$ cat config.mk
export PLATFORM = asap7
export DESIGN_NAME = instr_loader
export DESIGN_NICKNAME = d
export VERILOG_FILES = /design/src/rtl/instr_loader.sv
export SDC_FILE = /design/constraint.sdc
export NUM_CORES = 1
export LEC_CHECK = 0
export BUFFER_PORTS_ARGS = -buffer_cell BUFx2_ASAP7_75t_R
export CAP_MARGIN = 20
export CORE_MARGIN = 1.5
export CORE_UTILIZATION = 62
export CORNER = TC
export CTS_BUF_LIST = BUFx16f_ASAP7_75t_R
export CTS_CLUSTER_SIZE = 12
export DETAILED_ROUTE_END_ITERATION = 8
export PLACE_DENSITY = 0.86
export SLEW_MARGIN = 20
export SYNTH_ARGS = -nofsm -noshare
export SYNTH_HDL_FRONTEND = slang
export SYNTH_SLANG_ARGS = --single-unit
$ cat constraint.sdc
# times in ps, capacitances in fF
create_clock -name clk -period 410 [get_ports clk]
set_input_delay 61.5 -clock clk [delete_from_list [all_inputs] [get_ports clk]]
set_output_delay 61.5 -clock clk [all_outputs]
set_load 1 [all_outputs]
$ cat src/rtl/instr_loader.sv
// rtl/instr_loader.sv - byte-stream loader that writes instruction words into IMEM.
// Define LOADER_CHECKSUM_EN to append and verify a trailing XOR checksum byte.
module instr_loader #(
   parameter int IW = 15,
   parameter int AW = 8
) (
   input  logic          clk,
   input  logic          rst,
   input  logic          start,
   input  logic          in_valid,
   input  logic [7:0]    in_data,
   output logic          in_ready,
   output logic          im_we,
   output logic [AW-1:0] im_addr,
   output logic [IW-1:0] im_wdata,
   output logic          cpu_hold,
   output logic          done,
   output logic          err
);

   typedef enum logic [2:0] {
      S_IDLE  = 3'd0,
      S_HDR   = 3'd1,
      S_DATA  = 3'd2,
      S_WRITE = 3'd3,
`ifdef LOADER_CHECKSUM_EN
      S_CSUM  = 3'd4,
      S_ERR   = 3'd6,
`endif
      S_DONE  = 3'd5
   } state_t;

   state_t        state_q, state_d;
   logic [AW-1:0] idx_q, idx_d;
   logic [8:0]    cnt_q, cnt_d;
   logic          sel_q, sel_d;
   logic [7:0]    hi_q, hi_d;
   logic [IW-1:0] word_q, word_d;
   logic          rdy;
   logic          accept;
`ifdef LOADER_CHECKSUM_EN
   logic [7:0]    xor_q, xor_d;
`endif

   // Ready is a pure function of state so the source may wait on it.
`ifdef LOADER_CHECKSUM_EN
   assign rdy = (state_q == S_HDR) || (state_q == S_DATA) || (state_q == S_CSUM);
`else
   assign rdy = (state_q == S_HDR) || (state_q == S_DATA);
`endif
   assign accept = in_valid && rdy;

   always_comb begin
      state_d = state_q;
      idx_d   = idx_q;
      cnt_d   = cnt_q;
      sel_d   = sel_q;
      hi_d    = hi_q;
      word_d  = word_q;
`ifdef LOADER_CHECKSUM_EN
      xor_d   = xor_q;
`endif
      case (state_q)
         S_IDLE, S_DONE: begin
            if (start) begin
               state_d = S_HDR;
               idx_d   = '0;
               sel_d   = 1'b0;
`ifdef LOADER_CHECKSUM_EN
               xor_d   = 8'd0;
`endif
            end
         end
`ifdef LOADER_CHECKSUM_EN
         S_ERR: begin
            if (start) begin
               state_d = S_HDR;
               idx_d   = '0;
               sel_d   = 1'b0;
               xor_d   = 8'd0;
            end
         end
`endif
         S_HDR: begin
            if (accept) begin
               cnt_d   = (in_data == 8'd0) ? 9'd256 : {1'b0, in_data};
               state_d = S_DATA;
`ifdef LOADER_CHECKSUM_EN
               xor_d   = xor_q ^ in_data;
`endif
            end
         end
         S_DATA: begin
            if (accept) begin
`ifdef LOADER_CHECKSUM_EN
               xor_d = xor_q ^ in_data;
`endif
               if (!sel_q) begin
                  hi_d  = in_data;
                  sel_d = 1'b1;
               end else begin
                  // Truncation drops the first byte's bits above IW.
                  word_d  = IW'({hi_q, in_data});
                  sel_d   = 1'b0;
                  state_d = S_WRITE;
               end
            end
         end
         S_WRITE: begin
            idx_d = idx_q + 1'b1;
            cnt_d = cnt_q - 9'd1;
            if (cnt_q == 9'd1) begin
`ifdef LOADER_CHECKSUM_EN
               state_d = S_CSUM;
`else
               state_d = S_DONE;
`endif
            end else begin
               state_d = S_DATA;
            end
         end
`ifdef LOADER_CHECKSUM_EN
         S_CSUM: begin
            if (accept) begin
               state_d = (in_data == xor_q) ? S_DONE : S_ERR;
            end
         end
`endif
         default: state_d = S_IDLE;
      endcase
   end

   always_ff @(posedge clk) begin
      if (rst) begin
         state_q <= S_IDLE;
         idx_q   <= '0;
         cnt_q   <= 9'd0;
         sel_q   <= 1'b0;
         hi_q    <= 8'd0;
         word_q  <= '0;
`ifdef LOADER_CHECKSUM_EN
         xor_q   <= 8'd0;
`endif
      end else begin
         state_q <= state_d;
         idx_q   <= idx_d;
         cnt_q   <= cnt_d;
         sel_q   <= sel_d;
         hi_q    <= hi_d;
         word_q  <= word_d;
`ifdef LOADER_CHECKSUM_EN
         xor_q   <= xor_d;
`endif
      end
   end

   // Outputs are forced quiet for the whole cycle rst is high, whatever the state.
   assign in_ready = !rst && rdy;
   assign im_we    = !rst && (state_q == S_WRITE);
   assign im_addr  = rst ? '0 : idx_q;
   assign im_wdata = rst ? '0 : word_q;
   assign cpu_hold = !rst && (state_q != S_IDLE) && (state_q != S_DONE);
   assign done     = !rst && (state_q == S_DONE);
`ifdef LOADER_CHECKSUM_EN
   assign err      = !rst && (state_q == S_ERR);
`else
   assign err      = 1'b0;
`endif

endmodule

==> impl_metrics.sql <==
INSERT INTO impl_metrics (metric_group, metric, value, unit) VALUES
('timing', 'rsz_0062_raised_after_global_routing', 'no', ''),
('routing', 'ant_nets_after_route', '0', ''),
('worst_setup_path', 'timing.setup.critical_path_class', 'reg -> out', ''),
('routing', 'm2Wirelength', '270', 'um'),
('cells_and_area', 'fillCellCount', '283', ''),
('power_and_ir_drop', 'vdd_drop_max', '3.034', 'mV'),
('routing', 'wl_per_cell', '1.870', 'um'),
('run_status', 'status', 'finished clean', ''),
('worst_setup_path', 'worst-path-max-fanout', '11', ''),
('logic_synthesis', 'postSynthAreaPerCell', '0.1251', 'um2'),
('floorplan', 'io_pins', '40', ''),
('timing', 'finalClockSkew', '2.756', 'ps'),
('logic_synthesis', 'synthDistinctLibCells', '33', ''),
('place', 'port-buffer-count', '38', ''),
('cells_and_area', 'post_layout_nonfiller_instances', '368', ''),
('clocking', 'clock_sinks', '43', ''),
('routing', 'routed-wl-m4', '73', 'um'),
('floorplan', 'die-width', '10.61', 'um'),
('logic_synthesis', 'syn-cell-area', '35.91', 'um2'),
('routing', 'm3WireLength', '324', 'um'),
('worst_setup_path', 'cp_num_buf_inv', '2', ''),
('routing', 'route.vias.total', '2657', ''),
('timing', 'drv_slew', '0', ''),
('floorplan', 'die_area', '112.6', 'um2'),
('cells_and_area', 'antenna_cells', '0', ''),
('routing', 'drt-vias-per-instance', '7.220', ''),
('cells_and_area', 'drive_gt1_share', '34.71', '%'),
('worst_setup_path', 'path_delay_family', 'simple AND/OR/NAND/NOR gates', ''),
('timing', 'slew_at_the_pin_with_the_worst_max_slew_slack', '169.4', 'ps'),
('global_routing', 'grt_usage', '7.604', '%'),
('floorplan', 'core_region_area', '55.11', 'um2'),
('timing', 'final.period_utilization', '82.11', '%'),
('routing', 'detailedRoute.firstIterationViolations', '53', ''),
('global_routing', 'grt_max_degree', '31', ''),
('place', 'placedCellCount', '360', ''),
('floorplan', 'die-height', '10.61', 'um'),
('clocking', 'cts_buffers', '5', ''),
('logic_synthesis', 'synth_largest_type_area_fraction', '34.92', '%'),
('floorplan', 'start_util', '65.16', '%'),
('clocking', 'insertion_delay', '41', 'ps'),
('job', 'cap_viol_max_count', '0', ''),
('cells_and_area', 'areaGrowthSynthToFinish', '12.67', '%'),
('worst_setup_path', 'timing.critical_path.slowest_stage_cell', 'AND3x1_ASAP7_75t_R', ''),
('place', 'dp_hpwl', '487.7', 'um'),
('clocking', 'holdBufCountCts', '0', ''),
('worst_setup_path', 'critPathLaunchType', 'register', ''),
('worst_setup_path', 'worst_endpoint_data_arrival_time', '275', 'ps'),
('timing', 'timing.setup.tns', '0', 'ps'),
('logic_synthesis', 'synth_seq_area_share', '34.92', '%'),
('worst_setup_path', 'r2r_slack', '108', 'ps'),
('logic_synthesis', 'synth.net_count', '299', ''),
('global_routing', 'global_route.overflow_total', '0', ''),
('logic_synthesis', 'synth_area_leaders', 'DFFHQNx1_ASAP7_75t_R 35%, OA211x2_ASAP7_75t_R 8.8%, NOR2x1_ASAP7_75t_R 8.0%, NAND2x1_ASAP7_75t_R 6.1%, AO21x1_ASAP7_75t_R 4.9%', ''),
('logic_synthesis', 'asyncSetResetFlopFracSynth', '0', '%'),
('logic_synthesis', 'synth_most_common_cell', 'DFFHQNx1_ASAP7_75t_R', ''),
('power_and_ir_drop', 'p_per_area', '11320', 'mW/mm2'),
('timing', 'slew_headroom', '47.06', '%'),
('cells_and_area', 'multi_input_area', '19.84', 'um2'),
('clocking', 'cts_repair_resize_count', '0', ''),
('logic_synthesis', 'synthTopCellsByCount', '43 x DFFHQNx1_ASAP7_75t_R, 33 x NOR2x1_ASAP7_75t_R, 27 x OA211x2_ASAP7_75t_R', ''),
('logic_synthesis', 'synth_largest_area_cell', 'DFFHQNx1_ASAP7_75t_R', ''),
('power_and_ir_drop', 'static-leakage-power', '38.04', 'nW'),
('logic_synthesis', 'ys_seq_elements', '43', ''),
('clocking', 'cts_root_buffer', 'BUFx16f_ASAP7_75t_R', ''),
('worst_hold_path', 'worst_hold_path_type', 'in -> reg', ''),
('logic_synthesis', 'ys_flop_type', 'DFFHQNx1_ASAP7_75t_R', ''),
('clocking', 'cts_tree', 'done', ''),
('global_routing', 'grt_pass1_vias', '2414', ''),
('logic_synthesis', 'yosysWarningCount', '1', ''),
('worst_setup_path', 'timing.critical_path.required', '349', 'ps'),
('floorplan', 'row_count', '27', '');
==> path summary, 6_finish.rpt <==
check	start	endpoint	cells past startpoint
hold / removal	in_data[3]	cnt_q[3]$_SDFFE_PP0P_	3
hold reg to reg	cnt_q[7]$_SDFFE_PP0P_	cnt_q[7]$_SDFFE_PP0P_	1
setup / recovery	state_q[0]$_SDFFE_PP0P_	im_we	4
setup reg to reg	state_q[1]$_SDFFE_PP0P_	word_q[13]$_SDFFE_PP0P_	6
==> metrics by stage <==
step | util, % | instance area, um2 | worst slack, ps | power [mW] | hold slack (ps)
floorplan | - | 35.91 | 165.5 | 0.3076 | 58.98
finish | 73.41 | 40.46 | 73.37 | 0.4582 | 58.51
global placement | 69.97 | 38.56 | 114.9 | 0.3139 | 62.04
global route | 73.41 | 40.46 | 69.47 | 0.4698 | 57.52
detailed placement | 69.97 | 38.56 | 109.5 | 0.3154 | 63.28
CTS | 73.41 | 40.46 | 77.50 | 0.4567 | 57.87
==> power breakdown <==
| part | total [mW] | internal, mW | switching (mW) |
|---|---|---|---|
| logic | 0.152 | 0.0699 | 0.0821 |
| clock network | 0.144 | 0.0887 | 0.0553 |
| registers | 0.162 | 0.149 | 0.0131 |
==> logic make-up after synthesis <==
| family | Yosys count | share of synthesized area [%] |
|---|---|---|
| and+or+nand+nor | 102 | 25.94 |
| AOI/OAI and AO/OA | 88 | 28.42 |
| buffers and inverters | 51 | 9.704 |
| DFF | 43 | 34.92 |
| xor gates and xnor gates | 2 | 0.8932 |
| other | 1 | 0.1218 |
==> state kept, by name, indices dropped and copies added, names as in the netlist <==
register  count
idx_q         8
sel_q         1
word_q       15
cnt_q         9
state_q       3
hi_q          7
==> routing by layer <==
layer  vias up  share of wire [%]  track usage [%]
M5           0                2.9            2.386
M7           -                  0                0
M6           0                  0                0
M3         196                 47            14.51
M2        1384                 39            17.76
M4          27                 11            2.308
M1        1050                  -                -
==> cells in the final DEF, fill, tap and decap left out <==
master	count
AND2x2_ASAP7_75t_R	8
AND2x4_ASAP7_75t_R	1
AND3x1_ASAP7_75t_R	9
AND4x1_ASAP7_75t_R	5
AND5x1_ASAP7_75t_R	4
AO21x1_ASAP7_75t_R	20
AO221x1_ASAP7_75t_R	2
AO22x1_ASAP7_75t_R	1
AO31x2_ASAP7_75t_R	1
AO32x1_ASAP7_75t_R	5
AOI211x1_ASAP7_75t_R	4
AOI21x1_ASAP7_75t_R	5
AOI221x1_ASAP7_75t_R	2
BUFx16f_ASAP7_75t_R	5
BUFx2_ASAP7_75t_R	38
BUFx3_ASAP7_75t_R	6
BUFx6f_ASAP7_75t_R	1
DFFHQNx1_ASAP7_75t_R	43
INVx1_ASAP7_75t_R	23
INVx2_ASAP7_75t_R	2
INVx3_ASAP7_75t_R	1
INVx5_ASAP7_75t_R	1
INVx6_ASAP7_75t_R	1
NAND2x1_ASAP7_75t_R	25
NOR2x1_ASAP7_75t_R	33
NOR3x1_ASAP7_75t_R	1
OA211x2_ASAP7_75t_R	27
OA21x2_ASAP7_75t_R	12
OA31x2_ASAP7_75t_R	1
OAI21x1_ASAP7_75t_R	8
OR2x2_ASAP7_75t_R	2
OR3x1_ASAP7_75t_R	10
OR4x1_ASAP7_75t_R	3
OR5x1_ASAP7_75t_R	1
TIELOx1_ASAP7_75t_R	1
XOR2x2_ASAP7_75t_R	2
==> worst reg2reg max path, stage by stage (launching register included) <==
cell and delay, ps:
DFFHQNx1_ASAP7_75t_R 53, INVx1_ASAP7_75t_R 42, AND4x1_ASAP7_75t_R 72, NAND2x1_ASAP7_75t_R 16, BUFx3_ASAP7_75t_R 46, NAND2x1_ASAP7_75t_R 31
OA211x2_ASAP7_75t_R 30
==> layout make-up <==
cell class,instances,area share (%)
multi-input combinational,192,49.05
tie,1,0.1081
sequential,43,30.99
clock buffer,5,3.964
timing repair buffer,45,8.505
tap,54,3.892
clock inverter,3,0.7207
inverter,25,2.775
Note: power is estimated with default switching activity, not from simulation.
